===== src/rtl/uarch_trace_pkg.sv =====
// Shared types and helpers for the pipeline-trace encoder: event codes,
// record kinds and the record-width calculation.
package uarch_trace_pkg;

  typedef enum logic [1:0] {
    EV_NONE   = 2'b00,
    EV_SINGLE = 2'b01,
    EV_START  = 2'b10,
    EV_END    = 2'b11
  } ev_code_e;

  localparam logic KIND_EVENT = 1'b0;
  localparam logic KIND_OVF   = 1'b1;

  function automatic int rec_width(input int num_stages, input int pc_w, input int ts_w);
    return 1 + ts_w + 2 * num_stages + pc_w * num_stages;
  endfunction

  // mc marks an instruction that was already in the stage last cycle and
  // has not completed yet, so a completion now ends a multicycle run.
  function automatic ev_code_e ev_classify(input logic busy, input logic done, input logic mc);
    ev_code_e code;
    code = EV_NONE;
    if (busy && done) begin
      code = mc ? EV_END : EV_SINGLE;
    end else if (busy && !mc) begin
      code = EV_START;
    end
    return code;
  endfunction

endpackage


===== src/rtl/uarch_trace_fifo.sv =====
// DEPTH x WIDTH synchronous FIFO with a registered head-of-queue output.
// A write into an empty FIFO is visible on rdata one cycle later.
module uarch_trace_fifo #(
  parameter int DEPTH = 8,
  parameter int WIDTH = 32
) (
  input  logic                       clk,
  input  logic                       rst,
  input  logic                       push,
  input  logic                       pop,
  input  logic [WIDTH-1:0]           wdata,
  output logic [WIDTH-1:0]           rdata,
  output logic                       empty,
  output logic [$clog2(DEPTH):0]     fill
);

  localparam int AW     = $clog2(DEPTH);
  localparam int FILL_W = AW + 1;

  logic [WIDTH-1:0]  mem [DEPTH];
  logic [AW-1:0]     wr_q, wr_d, rd_q, rd_d, rd_nxt;
  logic [FILL_W-1:0] fill_q, fill_d;
  logic [WIDTH-1:0]  rdata_q, rdata_d;
  logic              push_ok, pop_ok;

  always_comb begin
    push_ok = push && (fill_q != FILL_W'(DEPTH));
    pop_ok  = pop && (fill_q != '0);
    rd_nxt  = rd_q + 1'b1;
    wr_d    = push_ok ? wr_q + 1'b1 : wr_q;
    rd_d    = pop_ok ? rd_nxt : rd_q;

    case ({push_ok, pop_ok})
      2'b10:   fill_d = fill_q + 1'b1;
      2'b01:   fill_d = fill_q - 1'b1;
      default: fill_d = fill_q;
    endcase

    // The head register tracks whatever entry will sit at rd_d after this
    // edge; with a single entry left, that successor is the incoming word.
    rdata_d = rdata_q;
    if (pop_ok) begin
      rdata_d = (fill_q == FILL_W'(1)) ? wdata : mem[rd_nxt];
    end else if (push_ok && (fill_q == '0)) begin
      rdata_d = wdata;
    end
  end

  // NOTE: storage array has no reset; validity is tracked by fill/pointers,
  // which keeps the array free to map onto RAM.
  always_ff @(posedge clk) begin
    if (push_ok) begin
      mem[wr_q] <= wdata;
    end
  end

  // NOTE: all state uses non-blocking assignment so every flop samples the
  // pre-edge values, independent of statement order.
  always_ff @(posedge clk) begin
    if (rst) begin
      wr_q    <= '0;
      rd_q    <= '0;
      fill_q  <= '0;
      rdata_q <= '0;
    end else begin
      wr_q    <= wr_d;
      rd_q    <= rd_d;
      fill_q  <= fill_d;
      rdata_q <= rdata_d;
    end
  end

  assign rdata = rdata_q;
  assign empty = (fill_q == '0);
  assign fill  = fill_q;

endmodule


===== src/rtl/uarch_trace_encoder.sv =====
// Pipeline-trace encoder: classifies per-stage activity into events, packs
// timestamped records, and queues them with in-band overflow markers.
module uarch_trace_encoder
  import uarch_trace_pkg::*;
#(
  parameter int NUM_STAGES = 3,
  parameter int PC_W       = 32,
  parameter int TS_W       = 16,
  parameter int DEPTH      = 8,
  parameter int DROP_W     = 16,
  localparam int REC_W     = rec_width(NUM_STAGES, PC_W, TS_W)
) (
  input  logic                         clk,
  input  logic                         rst,
  input  logic                         trace_en,
  input  logic [NUM_STAGES-1:0]        stage_busy,
  input  logic [NUM_STAGES-1:0]        stage_done,
  input  logic [PC_W*NUM_STAGES-1:0]   stage_pc,
  output logic                         out_valid,
  input  logic                         out_ready,
  output logic [REC_W-1:0]             out_data,
  output logic [$clog2(DEPTH):0]       fill
);

  localparam int FILL_W = $clog2(DEPTH) + 1;
  localparam int EV_W   = 2 * NUM_STAGES;
  localparam int PCS_W  = PC_W * NUM_STAGES;

  logic [NUM_STAGES-1:0] busy_q, busy_d, done_q, done_d, mc;
  logic [TS_W-1:0]       ts_q, ts_d;
  logic [DROP_W-1:0]     drop_q, drop_d;
  logic [EV_W-1:0]       ev;
  logic                  ev_any, space, push, pop, empty;
  logic [PCS_W-1:0]      pc_ovf;
  logic [REC_W-1:0]      wdata;
  logic [FILL_W-1:0]     fill_w;

  assign mc = busy_q & ~done_q;

  always_comb begin
    ev = '0;
    for (int i = 0; i < NUM_STAGES; i++) begin
      ev[2*i +: 2] = ev_classify(stage_busy[i], stage_done[i], mc[i]);
    end
    ev_any = trace_en && (ev != '0);
  end

  always_comb begin
    busy_d = trace_en ? stage_busy : '0;
    done_d = trace_en ? stage_done : '0;
    ts_d   = ts_q + 1'b1;
  end

  // Space is judged on the start-of-cycle fill; a same-cycle pop never
  // makes room, so a full FIFO always refuses the write.
  assign space = (fill_w < FILL_W'(DEPTH));

  always_comb begin
    pc_ovf                = '0;
    pc_ovf[DROP_W-1:0]    = drop_q;
    push                  = 1'b0;
    wdata                 = {KIND_EVENT, ts_q, ev, stage_pc};
    drop_d                = drop_q;
    if ((drop_q != '0) && space) begin
      push   = 1'b1;
      wdata  = {KIND_OVF, ts_q, {EV_W{1'b0}}, pc_ovf};
      drop_d = ev_any ? DROP_W'(1) : '0;
    end else if (ev_any && space) begin
      push = 1'b1;
    end else if (ev_any && (drop_q != '1)) begin
      drop_d = drop_q + 1'b1;
    end
  end

  always_ff @(posedge clk) begin
    if (rst) begin
      busy_q <= '0;
      done_q <= '0;
      ts_q   <= '0;
      drop_q <= '0;
    end else begin
      busy_q <= busy_d;
      done_q <= done_d;
      ts_q   <= ts_d;
      drop_q <= drop_d;
    end
  end

  assign pop       = ~empty & out_ready;
  assign out_valid = ~empty;
  assign fill      = fill_w;

  uarch_trace_fifo #(
    .DEPTH (DEPTH),
    .WIDTH (REC_W)
  ) u_fifo (
    .clk   (clk),
    .rst   (rst),
    .push  (push),
    .pop   (pop),
    .wdata (wdata),
    .rdata (out_data),
    .empty (empty),
    .fill  (fill_w)
  );

endmodule


===== config.mk =====
export PLATFORM = asap7
export DESIGN_NAME = uarch_trace_encoder
export DESIGN_NICKNAME = d
export VERILOG_FILES = /design/src/rtl/uarch_trace_pkg.sv /design/src/rtl/uarch_trace_fifo.sv /design/src/rtl/uarch_trace_encoder.sv
export SDC_FILE = /design/constraint.sdc
export NUM_CORES = 1
export LEC_CHECK = 0
export BUFFER_PORTS_ARGS = -buffer_cell BUFx2_ASAP7_75t_R
export CAP_MARGIN = 20
export CORE_AREA = 3 3 58.3 58.5
export CORNER = WC
export CTS_CLUSTER_SIZE = 8
export DETAILED_ROUTE_END_ITERATION = 8
export DIE_AREA = 0 0 61.3 61.5
export PLACE_DENSITY = 0.37
export SKIP_CTS_REPAIR_TIMING = 1
export SYNTH_ARGS = -nofsm -noshare
export SYNTH_HDL_FRONTEND = slang
export SYNTH_SLANG_ARGS = --single-unit

===== constraint.sdc =====
# times in ps, capacitances in fF
create_clock -name clk -period 980 [get_ports clk]
set_clock_uncertainty 20 [all_clocks]
set_input_delay 196 -clock clk [delete_from_list [all_inputs] [get_ports clk]]
set_output_delay 196 -clock clk [all_outputs]
set_load 5 [all_outputs]

==> results.cfg, run 1 <==
[synthesis]
syn_area_per_cell_um2 = 0.139
syn_area_um2 = 761
synth_flop_cell = DFFHQNx1
yosysWarnings = 1
synth.distinct_cells = 42
ys_seq_elements = 1119
ys_seq_area_share_pct = 42.9
async_reset_ff_share_pct = 0
syn-num-nets = 5598
synthCells = 5492

[route]
drt_iter0_drc = 1011
first_pass_iters = 4
vias = 54800
routedWlPerCell_um = 4.26
m3_length_um = 12700
via_per_inst = 9.05
wl_m2_um = 10900
wl_m4_um = 1640
drc = 0
totalWireLength_um = 25800
final_antenna_net_count = 0

[power_and_ir_drop]
switching_power_mw = 1.20
vdd_ir_drop_max_uv = 2140
p_per_area_mw_per_mm2 = 5430
pwr-share-clk_pct = 39.1
p_comb_share_pct = 22.5
p_int_mw = 3.33
sw_frac_of_total_pct = 26.5
pwr-share-seq_pct = 38.3
p_leak_nw = 10600

[sta]
finalCriticalPeriod_ps = 744
rsz0062_at_grt = no
tns_ps = 0
setup_viol_count_final = 0
tightest_slew_ps = 301
fin_crit_sh_pct = 75.9
slew_headroom_pct = 6.05
hold_viol_final = 0
slew_violations = 0
fmax_mhz = 1340

[floorplan]
die_height_um = 61.5
core_mm2 = 0.00304
dieArea_mm2 = 0.00377
ios = 230
initial_core_util_pct = 25.0
rows = 204
dieWidth_um = 61.3

[final_layout]
drive_above_1_share_pct = 23.3
nFillCells = 13200
nets = 5525
final_common_cell = DFFHQNx1
layout_common_cells = DFFHQNx1 (1116), AND3x1 (1092), AOI21x1 (957)
post-route-util_pct = 27.5
register_area_um2 = 326
area_growth_pct = 9.87
multi_input_area_um2 = 382
antenna_cells = 0

[clock_tree]
cts.sink_count = 1119
clk_path_buf_depth = 4
cts_inserted_buffers = 161
path_clk_slew_ps = 16
insertion_delay_ps = 167
cts_root_buffer = BUFx16f
cts_tree = built
htreeDepth = 4

[worst_setup_path]
cp-end-kind = primary output
worst_path_max_delay_cell = DFFHQNx1
crit_path_max_incr_delay_ps = 110
worstSetupPathType = reg2out
startpoint_type = flip-flop
path_cells = AND2x2 -> AND3x1 -> INVx1 -> BUFx2
reg2reg_depth = 8
crit_arrival_ps = 528
critical_path_required_ps = 764
cp_max_fo = 8

[outcome]
outcome = completed

[flow_run]
drv_cap = 0

[global_routing]
gr-total-overflow = 0
grt_pass1_wl_um = 35600
grt_max_degree = 99
grtUsageTotal_pct = 7.91
grt_pass1_vias = 48800

[worst_hold_path]
min_path_cells = 2
hold_path_class = in2reg

[placed_design]
globalplace.congestion = 0.541
portBuffers = 229
place_hpwl_um = 14600
[worst paths after layout]
path / end / startpoint / slack [ps]
setup / recovery: out_valid / u_fifo.fill[1] / 236
hold / removal: busy_q[1] / stage_busy[1] / 43
setup reg to reg: u_fifo.rdata[109] / u_fifo.rd_q[0] / 241
hold reg to reg: u_fifo.mem[4][104] / u_fifo.mem[4][104] / 56
[stage by stage]
step | instances | area (µm²) | total power, mW | setup slack (ps) | hold WS (ps)
final | 6050 | 837 | 4.54 | 236 | 42.5
after global routing | 6050 | 837 | 4.68 | 207 | 26.2
after CTS | 6050 | 837 | 4.58 | 214 | 15.0
after detailed placement | 5870 | 764 | 2.81 | 219 | 56.5
after global placement | 5870 | 764 | 2.80 | 223 | 55.8
after floorplan | 5492 | 761 | 2.60 | 395 | 54.0
[worst max-delay path, delay by kind of cell (launching register included)]
| family | cells | cell delay, ps |
|---|---|---|
| simple gates | 2 | 136 |
| flops | 1 | 110 |
| buf+inv | 2 | 117 |
[synthesized netlist by cell type (47+ instances only)]
library cell	count	area, µm²
AO21x1	251	22.0
AO22x1	135	17.7
INVx1	165	7.22
OR2x2	196	17.1
OA21x2	258	26.3
OA211x2	50	5.83
DFFHQNx1	1119	326
AOI211x1	93	16.3
AOI21x1	957	112
AND3x1	1092	95.5
AO221x1	118	17.2
OA22x2	47	6.85
BUFx2	487	35.5
NAND2x1	107	9.36
AND2x2	98	8.57
BUFx3	109	9.54
[registers in the layout, summed over array words and instances (netlist names), 4 cells and up]
name / count
drop_q: 16
u_fifo.rdata: 119
u_fifo.mem: 952
u_fifo.fill: 4
ts_q: 16
[routing by layer]
metal	part of all wire [%]	vias up	GRT usage [%]
M1	-	19500	-
M2	42	32600	18.5
M3	49	2263	16.4
M4	6.4	418	1.97
M5	2.2	0	1.19
M6	0	0	0
M7	0	-	0
[power by group through the flow]
stage | logic, mW | clock network, mW | registers [mW]
after floorplan | 0.854 | 0 | 1.74
after global placement | 1.03 | 0 | 1.77
after CTS | 1.04 | 1.80 | 1.74
after global routing | 1.08 | 1.84 | 1.76
final | 1.02 | 1.78 | 1.74
after detailed placement | 1.04 | 0 | 1.77
[final cells by class]
class                           count  area share (%)
Clock inverter                     10           0.328
Clock buffer                      170            8.30
Multi-Input combinational cell   3605            45.7
Inverter                          166           0.880
Tap cell                          614            2.14
Timing Repair Buffer              366            3.68
Sequential cell                  1119            39.0
[kinds of logic (layout without fill, tap and decap cells)]
logic type / Yosys count / count (layout) / synth area share, %
AO/OA/AOI/OAI: 2023 / 2023 / 31.8
AND/OR/NAND/NOR: 1571 / 1571 / 18.2
flip-flops: 1119 / 1119 / 42.9
buffers and inverters: 768 / 712 / 6.99
XOR/XNOR: 11 / 11 / 0.232
Power figures use the tool's default switching activity.
==> run 2: changes to the inputs <==
==> constraint.sdc (replaced) <==
# times in ps, capacitances in fF
create_clock -name clk -period 690 [get_ports clk]
set_clock_uncertainty 20 [all_clocks]
set_input_delay 138 -clock clk [delete_from_list [all_inputs] [get_ports clk]]
set_output_delay 138 -clock clk [all_outputs]
set_load 5 [all_outputs]
==> run 2 against run 1 <==
  * Non-clock buffer count grew 73
  * Sequential cell count is the same
  * Register-to-register slack lost 200 ps
  * Total power grew 43%
  * Final area grew 1.1%
  * Final cell count grew 1.2%
  * Die area is the same
  * Clock power grew 43%
  * Combinational power grew 43%
  * Wire length shrank 1.9%
  * Clock-buffer cell count grew 4
  * Sequential share of layout area shrank 0.42 points
  * Largest power group unchanged
==> results.cfg, run 2 (synthesis gave the netlist of run 1 again) <==
[final_layout]
largest_register_ffs = 952
area_growth_pct = 11.1
postLayoutCellArea_um2 = 846
antenna_cells = 0
nets = 5602
final_cells = 6123
nFillCells = 13100
layout_common_cells = DFFHQNx1 (1116), AND3x1 (1092), AOI21x1 (957)
drive_above_1_share_pct = 24.4
post-route-util_pct = 27.8
final_common_cell = DFFHQNx1
max_flop_register = u_fifo.mem

[worst_setup_path]
worst_path_max_delay_cell = NAND2x1
path_cells = BUFx2 -> INVx1 -> AO21x2 -> BUFx6f -> NAND2x1 -> OA21x2 -> AOI211x1
reg2reg_from = u_fifo.fill[3]
regToRegSetupSlack_ps = 41
critical_path_required_ps = 815
r2r_end = u_fifo.rdata[59]
cp-end-kind = flip-flop
cp_max_fo = 42
startpoint_type = flip-flop
reg2reg_depth = 7
crit_arrival_ps = 774
worstSetupPathType = reg2reg
crit_path_max_incr_delay_ps = 146
crit_buf_inv = 3
crit_family = compound AO/OA/AOI/OAI gates

[floorplan]
initial_core_util_pct = 25.0
die_height_um = 61.5
core_mm2 = 0.00304
ios = 230
rows = 204
dieArea_mm2 = 0.00377
dieWidth_um = 61.3

[sta]
tns_ps = 0
hold_viol_final = 0
fmax_mhz = 1540
slew_headroom_pct = 19.1
setup_viol_count_final = 0
slew_violations = 0
setup_ws_ps = 41.4
fin_crit_sh_pct = 94.0
rsz0062_at_grt = no
finalCriticalPeriod_ps = 649
whs_ps = 17.2
tightest_slew_ps = 259

[worst_hold_path]
min_path_cells = 3
hold_path_class = in2reg
min-delay-start = stage_done[2]
min_to = done_q[2]

[clock_tree]
cts.sink_count = 1119
path_clk_slew_ps = 16
cts_tree = built
clk_path_buf_depth = 4
cts_inserted_buffers = 165
insertion_delay_ps = 170
cts_root_buffer = BUFx16f
htreeDepth = 4

[placed_design]
portBuffers = 229
dp_cells = 5933
place_area_um2 = 772
globalplace.congestion = 0.541
place_hpwl_um = 15000
pre_cts_ws_ps = 49.0

[power_and_ir_drop]
p_leak_nw = 10800
p_per_area_mw_per_mm2 = 7660
finalPower_mw = 6.48
vdd_ir_drop_max_uv = 2280

[route]
via_per_inst = 8.88
drc = 0
routedWlPerCell_um = 4.13
vias = 54400
first_pass_iters = 4
totalWireLength_um = 25300
drt_iter0_drc = 870
final_antenna_net_count = 0

[global_routing]
grt_max_degree = 85
grt_pass1_wl_um = 35300
grt_pass1_vias = 49100
gr-total-overflow = 0
grtUsageTotal_pct = 7.78

[outcome]
outcome = completed

[flow_run]
drv_cap = 0
-- run 2: metal layers --
layer / vias to the layer above / global-route usage, % / wire length (µm)
M1: 19700 / - / -
M2: 32000 / 18.0 / 10600
M3: 2207 / 16.2 / 12500
M4: 446 / 2.05 / 1630
M5: 0 / 1.31 / 607
M6: 0 / 0 / 0
M7: - / 0 / 0
-- run 2: worst min-delay path: stages --
cell and delay (ps):
BUFx2 27, BUFx2 35, AND3x1 24
-- run 2: worst max-delay path by stage --
stage | from | end | slack (ps) | cells after the start
after detailed placement | stage_done[1] | u_fifo.mem[1][30] | 49 | 8
final | u_fifo.fill[3] | u_fifo.rdata[59] | 41 | 7
after floorplan | drop_q[5] | drop_q[4] | 157 | 7
after CTS | u_fifo.fill[0] | out_valid | 7 | 4
after global placement | stage_done[1] | u_fifo.mem[1][30] | 52 | 8
after global routing | u_fifo.fill[0] | out_valid | 5 | 4
-- run 2: layout make-up --
cell class | count | area (µm²) | area share (%)
multi-input combinational | 3605 | 382 | 45.2
clock buffer | 174 | 71.2 | 8.42
tap | 614 | 17.9 | 2.12
sequential | 1119 | 326 | 38.6
inverter | 166 | 7.36 | 0.871
timing repair buffer | 439 | 39.4 | 4.66
clock inverter | 6 | 1.40 | 0.166
-- run 2: power by group --
group | switching [mW] | total [mW] | internal [mW] | leakage [nW]
logic | 0.742 | 1.46 | 0.717 | 5600
registers | 0.247 | 2.46 | 2.21 | 3590
clock network | 0.699 | 2.55 | 1.85 | 1620
==> run 3: changes to the inputs <==
--- a/config.mk
+++ b/config.mk
@@ -12,7 +12,7 @@
 export CTS_CLUSTER_SIZE = 8
 export DETAILED_ROUTE_END_ITERATION = 8
 export DIE_AREA = 0 0 61.3 61.5
-export PLACE_DENSITY = 0.37
+export PLACE_DENSITY = 0.51
 export SKIP_CTS_REPAIR_TIMING = 1
 export SYNTH_ARGS = -nofsm -noshare
 export SYNTH_HDL_FRONTEND = slang
==> run 3 against run 2 <==
  * The run now ends with slew limit unresolved
  * Final area grew 0.14%
  * Maximum frequency shrank 2.0%
  * Clock power is essentially flat
  * Sequential cell count is the same
==> results.cfg, run 3 (synthesis gave the netlist of run 1 again) <==
[route]
via_per_inst = 8.94
drt_iter0_drc = 988
totalWireLength_um = 23000
routedWlPerCell_um = 3.75
vias = 54800
drc = 0
final_antenna_net_count = 0
first_pass_iters = 4

[clock_tree]
htreeDepth = 4
path_clk_slew_ps = 16
cts_inserted_buffers = 165
insertion_delay_ps = 169
cts.sink_count = 1119
clk_path_buf_depth = 4
cts_root_buffer = BUFx16f
cts_tree = built

[flow_run]
drv_cap = 0

[global_routing]
grt_max_degree = 99
grt_pass1_vias = 48600
gr-total-overflow = 0
grt_pass1_wl_um = 32700
grtUsageTotal_pct = 7.05

[placed_design]
place_hpwl_um = 14100
portBuffers = 229
dp_cells = 5928
globalplace.congestion = 0.545
pre_cts_ws_ps = 56.5

[final_layout]
final_common_cell = DFFHQNx1
antenna_cells = 0
final_cells = 6128
post-route-util_pct = 27.8
area_growth_pct = 11.2
largest_register_ffs = 952
max_flop_register = u_fifo.mem
layout_common_cells = DFFHQNx1 (1116), AND3x1 (1092), AOI21x1 (957)
drive_above_1_share_pct = 24.4
nets = 5600

[sta]
slew_violations = 23
setup_ws_ps = 28.0
finalCriticalPeriod_ps = 662
fmax_mhz = 1510
fin_crit_sh_pct = 95.9
hold_viol_final = 0
slew_headroom_pct = -4.68
setup_viol_count_final = 0
rsz0062_at_grt = no
tightest_slew_ps = 335
tns_ps = 0

[floorplan]
dieWidth_um = 61.3
ios = 230
core_mm2 = 0.00304
dieArea_mm2 = 0.00377
initial_core_util_pct = 25.0
rows = 204
die_height_um = 61.5

[outcome]
violations = slew limit
outcome = complete, but fails checks

[worst_setup_path]
critical_path_required_ps = 532
cp-end-kind = primary output
reg2reg_depth = 6
startpoint_type = flip-flop
crit_arrival_ps = 504
cp_max_fo = 8
worstSetupPathType = reg2out

[worst_hold_path]
hold_path_class = in2reg
min_path_cells = 3

[power_and_ir_drop]
p_per_area_mw_per_mm2 = 7620
finalPower_mw = 6.46
p_leak_nw = 10800
vdd_ir_drop_max_uv = 2280
## run 3: worst max-delay path, stage by stage, from the launching register on
cell and delay (ps):
DFFHQNx1 108, AND2x2 53, AND3x1 82, INVx2 40
BUFx2 53
## run 3: area by class of cell
class	count	area (µm²)
Timing Repair Buffer	437	39.8
Multi-Input combinational cell	3605	382
Clock inverter	7	2.13
Fill cell	12800	2200
Clock buffer	180	71.3
Inverter	166	7.38
Tap cell	614	17.9
Sequential cell	1119	326
## run 3: stage by stage
stage / instance area [µm²] / hold slack [ps]
global route: 847 / 10.0
detailed placement: 772 / 56.3
finish: 847 / 16.7
global placement: 772 / 55.7
floorplan: 761 / 54.0
CTS: 846 / -43.8
## run 3: final timing paths
path / endpoint / from / slack [ps]
max reg2reg: u_fifo.rdata[59] / u_fifo.rd_q[2] / 34
min: done_q[2] / stage_done[2] / 17
max: out_valid / u_fifo.fill[1] / 28
min reg2reg: u_fifo.mem[0][49] / u_fifo.mem[0][49] / 56
## run 3: per-layer routing
layer,wire length (µm),GRT usage (%)
M2,9170,16.3
M3,11300,14.6
M4,1960,1.94
M5,568,1.24
M6,0,0
M7,0,0
## run 3: power by group
part | internal (mW) | total [mW] | switching, mW
clock | 1.85 | 2.54 | 0.691
combinational | 0.714 | 1.45 | 0.731
sequential | 2.21 | 2.47 | 0.250
